[src/rtl/fp_addsub_arbiter.sv]
// Round-robin arbiter sharing one fixed-latency FP32 add/sub unit between
// two requesters. A tag shift register follows each issued operation
// through the unit so its result can be steered back to the owner.
module fp_addsub_arbiter #(
    parameter int LAT   = 3,
    parameter int WIDTH = 32
) (
    input  logic             clk,
    input  logic             rst_n,
    input  logic             en,
    input  logic             req0_valid,
    output logic             req0_ready,
    input  logic [WIDTH-1:0] req0_a,
    input  logic [WIDTH-1:0] req0_b,
    input  logic             req0_op,
    input  logic             req1_valid,
    output logic             req1_ready,
    input  logic [WIDTH-1:0] req1_a,
    input  logic [WIDTH-1:0] req1_b,
    input  logic             req1_op,
    output logic             rsp0_valid,
    output logic [WIDTH-1:0] rsp0_result,
    output logic             rsp1_valid,
    output logic [WIDTH-1:0] rsp1_result,
    output logic             fu_valid,
    output logic [WIDTH-1:0] fu_a,
    output logic [WIDTH-1:0] fu_b,
    output logic             fu_op,
    input  logic             fu_res_valid,
    input  logic [WIDTH-1:0] fu_result,
    output logic             busy,
    output logic             err_mismatch
);

    // Priority pointer: 0 favours requester 0 when both are valid.
    logic           ptr;
    logic           grant0;
    logic           grant1;
    // Owner id of the operation currently presented on fu_*.
    logic           issue_id;
    // Tag pipeline behind the issue register; index LAT-1 is the tail,
    // aligned with the cycle the unit returns the matching result.
    logic [LAT-1:0] tag_vld;
    logic [LAT-1:0] tag_id;
    logic           tail_vld;
    logic           tail_id;

    // Grant decision: single valid wins outright, ties go to the pointer.
    always_comb begin
        grant0 = en & req0_valid & (~req1_valid | ~ptr);
        grant1 = en & req1_valid & (~req0_valid | ptr);
    end

    assign req0_ready = grant0;
    assign req1_ready = grant1;
    assign tail_vld   = tag_vld[LAT-1];
    assign tail_id    = tag_id[LAT-1];

    // Pointer flips to the other requester after every grant.
    always_ff @(posedge clk or negedge rst_n) begin
        if (!rst_n) begin
            ptr <= 1'b0;
        end else if (grant0) begin
            ptr <= 1'b1;
        end else if (grant1) begin
            ptr <= 1'b0;
        end
    end

    // Issue register: operands captured on handshake, held otherwise.
    always_ff @(posedge clk or negedge rst_n) begin
        if (!rst_n) begin
            fu_valid <= 1'b0;
            fu_a     <= '0;
            fu_b     <= '0;
            fu_op    <= 1'b0;
            issue_id <= 1'b0;
        end else begin
            fu_valid <= grant0 | grant1;
            if (grant0) begin
                fu_a     <= req0_a;
                fu_b     <= req0_b;
                fu_op    <= req0_op;
                issue_id <= 1'b0;
            end else if (grant1) begin
                fu_a     <= req1_a;
                fu_b     <= req1_b;
                fu_op    <= req1_op;
                issue_id <= 1'b1;
            end
        end
    end

    // Tag shift register advancing every cycle alongside the unit pipeline.
    always_ff @(posedge clk or negedge rst_n) begin
        if (!rst_n) begin
            tag_vld <= '0;
            tag_id  <= '0;
        end else begin
            tag_vld[0] <= fu_valid;
            tag_id[0]  <= issue_id;
            for (int i = 1; i < LAT; i++) begin
                tag_vld[i] <= tag_vld[i-1];
                tag_id[i]  <= tag_id[i-1];
            end
        end
    end

    // Response steering; a tail/result disagreement produces no response.
    always_ff @(posedge clk or negedge rst_n) begin
        if (!rst_n) begin
            rsp0_valid  <= 1'b0;
            rsp1_valid  <= 1'b0;
            rsp0_result <= '0;
            rsp1_result <= '0;
        end else begin
            rsp0_valid <= tail_vld & fu_res_valid & ~tail_id;
            rsp1_valid <= tail_vld & fu_res_valid & tail_id;
            if (tail_vld && fu_res_valid && !tail_id) begin
                rsp0_result <= fu_result;
            end
            if (tail_vld && fu_res_valid && tail_id) begin
                rsp1_result <= fu_result;
            end
        end
    end

    // Sticky protocol error: unit strobe and tag tail must always agree.
    always_ff @(posedge clk or negedge rst_n) begin
        if (!rst_n) begin
            err_mismatch <= 1'b0;
        end else if (tail_vld != fu_res_valid) begin
            err_mismatch <= 1'b1;
        end
    end

    assign busy = fu_valid | (|tag_vld) | rsp0_valid | rsp1_valid;

endmodule

[config.mk]
export PLATFORM = asap7
export DESIGN_NAME = fp_addsub_arbiter
export DESIGN_NICKNAME = d
export VERILOG_FILES = /design/src/rtl/fp_addsub_arbiter.sv
export SDC_FILE = /design/constraint.sdc
export NUM_CORES = 1
export LEC_CHECK = 0
export ABC_AREA = 1
export BUFFER_PORTS_ARGS = -buffer_cell BUFx2_ASAP7_75t_R
export CAP_MARGIN = 25
export CELL_PAD_IN_SITES_DETAIL_PLACEMENT = 1
export CELL_PAD_IN_SITES_GLOBAL_PLACEMENT = 1
export CORE_ASPECT_RATIO = 0.75
export CORE_MARGIN = 1.5
export CORE_UTILIZATION = 35
export CORNER = TC
export CTS_BUF_LIST = BUFx16f_ASAP7_75t_R
export DETAILED_ROUTE_END_ITERATION = 8
export PLACE_DENSITY = 0.76
export SLEW_MARGIN = 20
export SYNTH_ARGS = -nofsm -noshare
export SYNTH_HDL_FRONTEND = slang
export SYNTH_SLANG_ARGS = --single-unit
export TNS_END_PERCENT = 30
[constraint.sdc]
# times in ps, capacitances in fF
create_clock -name clk -period 235 [get_ports clk]
set_input_delay 35.25 -clock clk [delete_from_list [all_inputs] [get_ports clk]]
set_output_delay 35.25 -clock clk [all_outputs]
set_load 10 [all_outputs]
# After elaboration in Yosys (flattened, before gate mapping)
# Index checks and enable logic that the tools add are counted.
[totals] wordCells=47 regBits=141 out_inout_bits=136
[classes] n_bitwise=17 n_reduce_logical=6 muxes=10 eq_ne=1
[ops] cell="$mux 32" n=4
[ops] cell="$and 1x1->1" n=7
[ops] cell="$mux 1" n=6
[ops] cell="$or 1x1->1" n=6
[ops] cell="$not 1->1" n=4
[ops] cell="$logic_and 1x1->1" n=3
[ops] cell="$reduce_or 3->1" n=1
[ops] cell="$reduce_bool 2->1" n=1
[ops] cell="$logic_not 1->1" n=1
[ops] cell="$ne 1x1->1" n=1

# Longest topological paths before layout
# Gate-level depths: netlist of run 1.
[logic_depth] depth_word=5 mapped_depth=7 depth_no_buf=5

# Worst setup path after synthesis of run 1
# Ideal clock, no wire load.
[synth_timing] kind="register -> register" from="register tag_vld[2]" to="register rsp1_result[21]" n_path_buf=2 required_ps=208.1 synth_period_minus_slack_ps=225.4 arrival_ps=198.5 stages_incl_launch_ff=7 path_slack_ps=9.6 path_cell_list="DFFASRHQNx1 > INVx1 > AND3x1 > BUFx3 > BUFx3 > NAND2x1 > OAI21x1"
[synth_between] elab_chain_len=2
[synth_lines] item="from (decl)" line="43" rtl="logic [LAT-1:0] tag_vld;"
[synth_lines] item="from (signal, indexed assignment)" line="103" rtl="tag_vld[i] <= tag_vld[i-1];"
[synth_lines] item="$logic_and 1x1->1 (2 in series)" line="122" rtl="if (tail_vld && fu_res_valid && tail_id) begin"
[synth_lines] item="to (signal assigned)" line="123" rtl="rsp1_result <= fu_result;"
[synth_lines] item="to (decl)" line="24" rtl="output logic [WIDTH-1:0] rsp1_result,"
# No other way between the ends.
# A chain may end at the register's enable or synchronous reset.

# Worst setup path in the final report of run 1
[layout_timing] from="register ptr" to="output port req0_ready"
[layout_between] elab_chain_len=3
[layout_lines] item="from (decl)" line="36" rtl="logic ptr;"
[layout_lines] item="from (signal assigned)" line="62" rtl="ptr <= 1'b0;"
[layout_lines] item="from (signal assigned)" line="64" rtl="ptr <= 1'b1;"
[layout_lines] item="from (signal assigned)" line="66" rtl="ptr <= 1'b0;"
[layout_lines] item="$not 1->1" line="50" rtl="grant0 = en & req0_valid & (~req1_valid | ~ptr);"
[layout_lines] item="$or 1x1->1" line="50"
[layout_lines] item="$and 1x1->1" line="50"
[layout_lines] item="to (decl)" line="12" rtl="output logic req0_ready,"
# No other way between the ends.

==> flow_metrics.py, run 1 <==
metrics = {
    "outcome": {
        "status": "finished with violations",
        "failed_checks": "negative setup slack",
    },
    "floorplan": {
        "fp-row-count": 58,
        "io_pins": 304,
        "dieWidth_um": 24.3,
        "design.core.area_um2": 333,
        "die-area_um2": 462,
        "start_util": 0.359,
        "die_h_um": 19.0,
    },
    "clock_network": {
        "cts_tree": "done",
        "numCtsBuffers": 17,
        "clk_pin_slew_ps": 12,
        "root_buffer": "BUFx16f",
        "cts_buffer_depth": 2,
        "htree_levels": 4,
        "insertion_delay_ps": 60,
        "cts.sinks": 141,
    },
    "place": {
        "finalWeightedCongestion": 0.544,
        "hpwl_mm": 2.53,
        "io_buffers": 303,
        "pre_cts_slack_ps": 12.2,
    },
    "final_layout": {
        "diodes": 0,
        "finalNetCount": 1596,
        "drive_gt1_frac": 0.340,
        "fin_util": 0.501,
        "fillers": 2368,
        "syn_to_final_growth_pct": 39.8,
    },
    "critical_path": {
        "crit_path_max_fanout": 3,
        "cp_slowest_stage_delay_ps": 72,
        "worst_setup_path_end_kind": "output pin",
        "crit_chain": "NOR2x2 > BUFx6f > NOR2x2 > BUFx6f",
        "start_kind": "flop",
        "crit_path_top_delay_cell": "DFFASRHQNx1",
        "worstPathArrival_ps": 208,
        "worstPathRequired_ps": 200,
        "crit_type": "flop to output pin",
    },
    "timing": {
        "setup_tns_ps": -20.0,
        "setup_viol": 4,
        "rsz0062_at_grt": "true",
        "tightest_slew_ps": 132,
        "drv_slew": 0,
        "finalCritPeriodShare": 1.04,
        "timing.fmax_mhz": 4110,
        "final.min_clock_period_ps": 243,
        "final_hold_viol_count": 0,
        "skew_ps": 5.20,
        "fin_ws_ps": -8.36,
        "fin_hold_ws_ps": 3.95,
        "maxSlewHeadroom": 0.587,
    },
    "logic_synthesis": {
        "syn_inst": 874,
        "netlist_area_um2": 120,
        "seq_area_frac_synth": 0.447,
        "yosys_warnings": 1,
        "synth_cell_type_count": 21,
        "syn_avg_cell_area_um2": 0.137,
        "synth-seq-cells": 141,
    },
    "global_route": {
        "gr-total-overflow": 0,
        "grt_pass1_wl_mm": 5.15,
        "grt_pass1_vias": 9429,
        "track_usage": 0.0871,
        "grt_max_degree": 42,
    },
    "detailed_routing": {
        "first_pass_iters": 4,
        "ant_nets": 0,
        "via_per_inst": 6.17,
        "drc_errors": 0,
        "drt_iter0_markers": 131,
        "wl_per_cell_um": 2.13,
        "vias": 9605,
        "routed_wirelength_mm": 3.32,
    },
    "pwr": {
        "cellPowerDensity_nw_per_um2": 18900,
        "p_leak_nw": 115,
        "total_power_w": 0.00316,
        "ir_drop_v": 0.0120,
    },
    "flow_run": {
        "drv_cap": 0,
    },
    "min_path": {
        "hold_path.class": "input port to flop",
    },
}
[timing repair]
| action | CTS | global route |
|---|---|---|
| endpoints found under the hold margin | 154 | 0 |
| cloned | 0 | 1 |
| setup endpoints to repair | 3 | 39 |
| setup buffers | 4 | 1 |
| resized for setup | 12 | 10 |
| hold buffers | 97 | 0 |
| pin swaps | 3 | 4 |
[cell families (layout without fill, tap and decap cells)]
logic type | count (synthesis) | in the layout | share of synthesized area
compound gates | 197 | 197 | 0.192
xor+xnor | 1 | 1 | 0.00134
buf+inv | 265 | 692 | 0.121
flops | 141 | 141 | 0.447
other cells | 1 | 141 | 0.000366
simple gates | 269 | 269 | 0.239
[Yosys cell counts]
master / number / area [um2]
NAND2x1: 196 / 17.1
NAND3x1: 1 / 0.160
BUFx4f: 3 / 0.350
AND4x1: 1 / 0.102
BUFx12f: 1 / 0.262
INVx2: 2 / 0.117
TIEHIx1: 1 / 0.0437
DFFASRHQNx1: 141 / 53.5
AND3x1: 2 / 0.175
OAI21x1: 195 / 22.7
AND2x4: 1 / 0.146
NOR2x2: 1 / 0.146
NOR2x1: 1 / 0.0875
INVx1: 207 / 9.05
BUFx3: 32 / 2.80
AO21x1: 2 / 0.175
BUFx2: 15 / 1.09
BUFx6f: 5 / 0.729
XOR2x2: 1 / 0.160
NAND2x2: 1 / 0.146
NOR3x1: 65 / 10.4
[worst paths after layout]
kind / start / end / slack, ps / cells past startpoint
max: ptr$_DFFE_PN0P_ / req0_ready / -8 / 4
min: req0_a[4] / fu_a[4]$_DFFE_PN0P_ / 4 / 3
max reg2reg: ptr$_DFFE_PN0P_ / fu_b[24]$_DFFE_PN0P_ / -3 / 6
min reg2reg: tag_id[1]$_DFF_PN0_ / tag_id[2]$_DFF_PN0_ / 44 / 1
max in group asynchronous: rst_n / fu_b[0]$_DFFE_PN0P_ / 131 / 3
min in group asynchronous: rst_n / rsp0_result[16]$_DFFE_PN0P_ / 7 / 2
[area by class of cell]
type	instances	area, um2	area share
Clock buffer	17	5.45	0.0326
Tie cell	141	6.17	0.0369
Inverter	209	9.20	0.0551
Timing Repair Buffer	451	36.3	0.217
Clock inverter	15	1.44	0.00864
Tap cell	116	3.38	0.0202
Sequential cell	141	53.5	0.320
Multi-Input combinational cell	467	51.7	0.309
[critical path: cells and delay by family, from the launching register on]
| kind | cells | cell delay (ps) |
|---|---|---|
| DFF | 1 | 72 |
| buffers and inverters | 2 | 44 |
| and+or+nand+nor | 2 | 28 |
[per-stage QoR]
step	instances	instance area, um2
2_1_floorplan	1014	126
3_3_place_gp	1422	152
3_5_place_dp	1422	152
4_1_cts	1555	166
5_1_grt	1557	167
6_report	1557	167
[per-layer routing]
metal  part of all wire  wire (um)  vias up  global-route usage
M6                    0          0        0                   0
M2                 0.36       1210     5225               0.187
M1                    -          -     3601                   -
M4                 0.12        413      198              0.0472
M7                    0          0        -                   0
M3                 0.45       1510      581               0.165
M5                0.058        193        0              0.0312
[cells in the final DEF, fill, tap and decap left out, drive strengths merged, types with 2 or more instances in the layout]
master / n
NOR3: 65
NAND2: 197
AO21: 2
OAI21: 195
BUF: 468
AND3: 2
TIEHI: 141
INV: 223
NOR2: 2
DFFASRHQN: 141
[state kept, by name, indices dropped and copies added (netlist names), 3 cells and up]
register	cells
rsp1_result	32
rsp0_result	32
tag_id	3
tag_vld	3
fu_b	32
fu_a	32
[power by group]
part,internal [W],leakage (nW),total (W),switching (W)
sequential,0.000824,24.5,0.000926,0.000101
combinational,0.000370,80.3,0.00136,0.000992
clock,0.000521,10.1,0.000870,0.000348
(Power assumes the default switching activity.)
==> inputs of run 2 (changes only) <==
--- a/config.mk
+++ b/config.mk
@@ -5,18 +5,17 @@
 export SDC_FILE = /design/constraint.sdc
 export NUM_CORES = 1
 export LEC_CHECK = 0
-export ABC_AREA = 1
 export BUFFER_PORTS_ARGS = -buffer_cell BUFx2_ASAP7_75t_R
 export CAP_MARGIN = 25
 export CELL_PAD_IN_SITES_DETAIL_PLACEMENT = 1
 export CELL_PAD_IN_SITES_GLOBAL_PLACEMENT = 1
 export CORE_ASPECT_RATIO = 0.75
-export CORE_MARGIN = 1.5
+export CORE_MARGIN = 2
 export CORE_UTILIZATION = 35
 export CORNER = TC
 export CTS_BUF_LIST = BUFx16f_ASAP7_75t_R
 export DETAILED_ROUTE_END_ITERATION = 8
-export PLACE_DENSITY = 0.76
+export PLACE_DENSITY = 0.77
 export SLEW_MARGIN = 20
 export SYNTH_ARGS = -nofsm -noshare
 export SYNTH_HDL_FRONTEND = slang
==> constraint.sdc (replaced) <==
# times in ps, capacitances in fF
create_clock -name clk -period 235 [get_ports clk]
set_input_delay 23.5 -clock clk [delete_from_list [all_inputs] [get_ports clk]]
set_output_delay 23.5 -clock clk [all_outputs]
set_load 10 [all_outputs]
==> flow_metrics.py, run 2 <==
metrics = {
    "logic_synthesis": {
        "synth_top_cell_by_area": "DFFASRHQNx1",
        "synth-seq-cells": 141,
        "synth_cell_type_count": 26,
        "syn_avg_cell_area_um2": 0.136,
        "yosys-top-cells-count": "INVx1, DFFASRHQNx1, AND3x1",
        "yosys-top-cells-area": "DFFASRHQNx1, AOI221x1, INVx1",
        "seq_area_frac_synth": 0.470,
        "yosys_warnings": 1,
        "synth_ff_type": "DFFASRHQNx1",
        "async_flop_share": 1.00,
        "syn_inst": 834,
        "synth_top_area_frac": 0.470,
        "yosysMostFrequentCell": "INVx1",
        "netlist_area_um2": 114,
    },
    "pwr": {
        "cellPowerDensity_nw_per_um2": 20000,
        "p_leak_nw": 110,
        "ir_drop_v": 0.00774,
    },
    "clock_network": {
        "insertion_delay_ps": 59,
        "cts.sinks": 141,
        "root_buffer": "BUFx16f",
        "cts_buffer_depth": 2,
        "cts_tree": "done",
        "clk_pin_slew_ps": 12,
        "htree_levels": 4,
        "numCtsBuffers": 17,
    },
    "place": {
        "dp.cells": 1344,
        "pre_cts_slack_ps": 12.3,
        "finalWeightedCongestion": 0.543,
        "io_buffers": 303,
        "hpwl_mm": 2.68,
    },
    "timing": {
        "rsz0062_at_grt": "true",
        "skew_ps": 5.09,
        "tightest_slew_ps": 120,
        "timing.fmax_mhz": 4190,
        "final_hold_viol_count": 0,
        "maxSlewHeadroom": 0.626,
        "setup_viol": 3,
        "fin_hold_ws_ps": 3.34,
        "finalCritPeriodShare": 1.02,
        "drv_slew": 0,
        "fin_ws_ps": -3.71,
        "final.min_clock_period_ps": 239,
    },
    "critical_path": {
        "worst_setup_path_end_kind": "output pin",
        "crit_path_top_delay_cell": "DFFASRHQNx1",
        "worstPathRequired_ps": 212,
        "cp_slowest_stage_delay_ps": 70,
        "worstPathArrival_ps": 215,
        "start_kind": "flop",
        "r2r-end": "fu_a[14]$_DFFE_PN0P_",
        "crit_path_max_fanout": 3,
        "r2r_slack_ps": 1,
        "r2r_cells": 6,
        "crit_type": "flop to output pin",
        "setup.worst_path.end": "req0_ready",
        "r2r-start": "ptr$_DFFE_PN0P_",
        "critPathLaunch": "ptr$_DFFE_PN0P_",
        "crit_chain": "BUFx3 > OAI21x1 > INVx2 > BUFx6f",
    },
    "detailed_routing": {
        "ant_nets": 0,
        "via_per_inst": 6.85,
        "drt_iter0_markers": 156,
        "first_pass_iters": 4,
        "drc_errors": 0,
        "vias": 10082,
        "wl_per_cell_um": 2.64,
        "routed_wirelength_mm": 3.89,
    },
    "floorplan": {
        "die-area_um2": 487,
        "dieWidth_um": 24.8,
        "io_pins": 304,
        "design.core.area_um2": 319,
        "die_h_um": 19.6,
        "fp-row-count": 57,
        "start_util": 0.356,
    },
    "flow_run": {
        "drv_cap": 0,
    },
    "final_layout": {
        "syn_to_final_growth_pct": 37.8,
        "layout_common_cells": "BUFx2, INVx1, DFFASRHQNx1, TIEHIx1, AND3x1",
        "finalNetCount": 1512,
        "final_common_cell": "BUFx2",
        "diodes": 0,
        "drive_gt1_frac": 0.416,
        "fin_cells": 1471,
    },
    "outcome": {
        "failed_checks": "negative setup slack",
        "status": "finished with violations",
    },
    "global_route": {
        "gr-total-overflow": 0,
        "grt_use_m4": 0.0390,
        "grt_pass1_vias": 9534,
        "track_usage": 0.0932,
        "m2_usage": 0.185,
        "grt_max_degree": 65,
        "grt_most_used_layer": "M2",
        "globalRoutem3Util": 0.182,
        "grt_pass1_wl_mm": 5.68,
    },
    "min_path": {
        "hold_path.class": "input port to flop",
    },
}
## run 2: changes by cell type after synthesis, moves of 33 or more
cell / delta
NAND2x1: -194
OAI21x1: -194
INVx1: +68
AOI221x1: +65
NOR3x1: -65
OA211x2: +65
AND3x1: +64
OA21x2: +33
## run 2: routing by layer
layer  part of all wire  wire (um)  vias to the layer above
M7                    0          0                        -
M3                 0.46       1790                      739
M4                 0.11        429                      259
M1                    -          -                     3628
M2                 0.33       1280                     5456
M5                 0.10        388                        0
M6                    0          0                        0
## run 2: layout make-up
cell class	count	area (um2)
Clock buffer	17	5.45
Clock inverter	15	1.24
Fill cell	2266	162
Inverter	278	12.2
Multi-Input combinational cell	338	41.0
Sequential cell	141	53.5
Tap cell	114	3.32
Tie cell	141	6.17
Timing Repair Buffer	427	33.9
## run 2: cells by family (layout without fill, tap and decap cells)
group	after synthesis	after routing	share of synthesized area
AOI/OAI and AO/OA	198	198	0.241
DFF	141	141	0.470
xor gates and xnor gates	1	1	0.00141
other	1	141	0.000385
buffers and inverters	354	737	0.170
and+or+nand+nor	139	139	0.117
## run 2: power by group
group | internal, W | leakage (nW) | switching, W
Combinational | 0.000390 | 74.1 | 0.000951
Clock | 0.000522 | 10.1 | 0.000353
Sequential | 0.000847 | 25.5 | 0.0000738
Total | 0.00176 | 110 | 0.00138
## run 2: repair_timing
item | 4_1_cts | 5_1_grt
pin swaps | 2 | 5
cloned | 3 | 2
setup buffers | 6 | 5
setup endpoints to repair | 3 | 56
hold endpoints to repair | 88 | 0
hold buffers | 79 | 0
gates resized for setup | 11 | 6
## run 2: stage by stage
stage	util	TNS (ps)	area [um2]	power, W
floorplan	-	0	120	0.00191
global placement	0.445	0	142	0.00222
detailed placement	0.445	0	142	0.00223
CTS	0.488	-34.0	156	0.00315
global route	0.491	-85.0	157	0.00322
finish	0.491	-6.50	157	0.00314
## run 2: critical path: cells and delay by family, from the launching register on
kind	cells	cell delay [ps]
AO/OA/AOI/OAI	1	19
buffers and inverters	3	65
flip-flops	1	70
## run 2: worst min path at each step
| stage | cells past startpoint | endpoint | startpoint | slack [ps] |
|---|---|---|---|---|
| after floorplan | 0 | err_mismatch$_DFFE_PN0P_ | rst_n | 2 |
| after global placement | 1 | fu_b[26]$_DFFE_PN0P_ | rst_n | 40 |
| after detailed placement | 1 | fu_a[0]$_DFFE_PN0P_ | rst_n | 39 |
| after CTS | 4 | fu_a[18]$_DFFE_PN0P_ | req0_a[18] | 0.2 |
| after global routing | 4 | fu_b[0]$_DFFE_PN0P_ | req0_b[0] | 0.7 |
| final | 3 | rsp0_result[13]$_DFFE_PN0P_ | fu_result[13] | 3 |
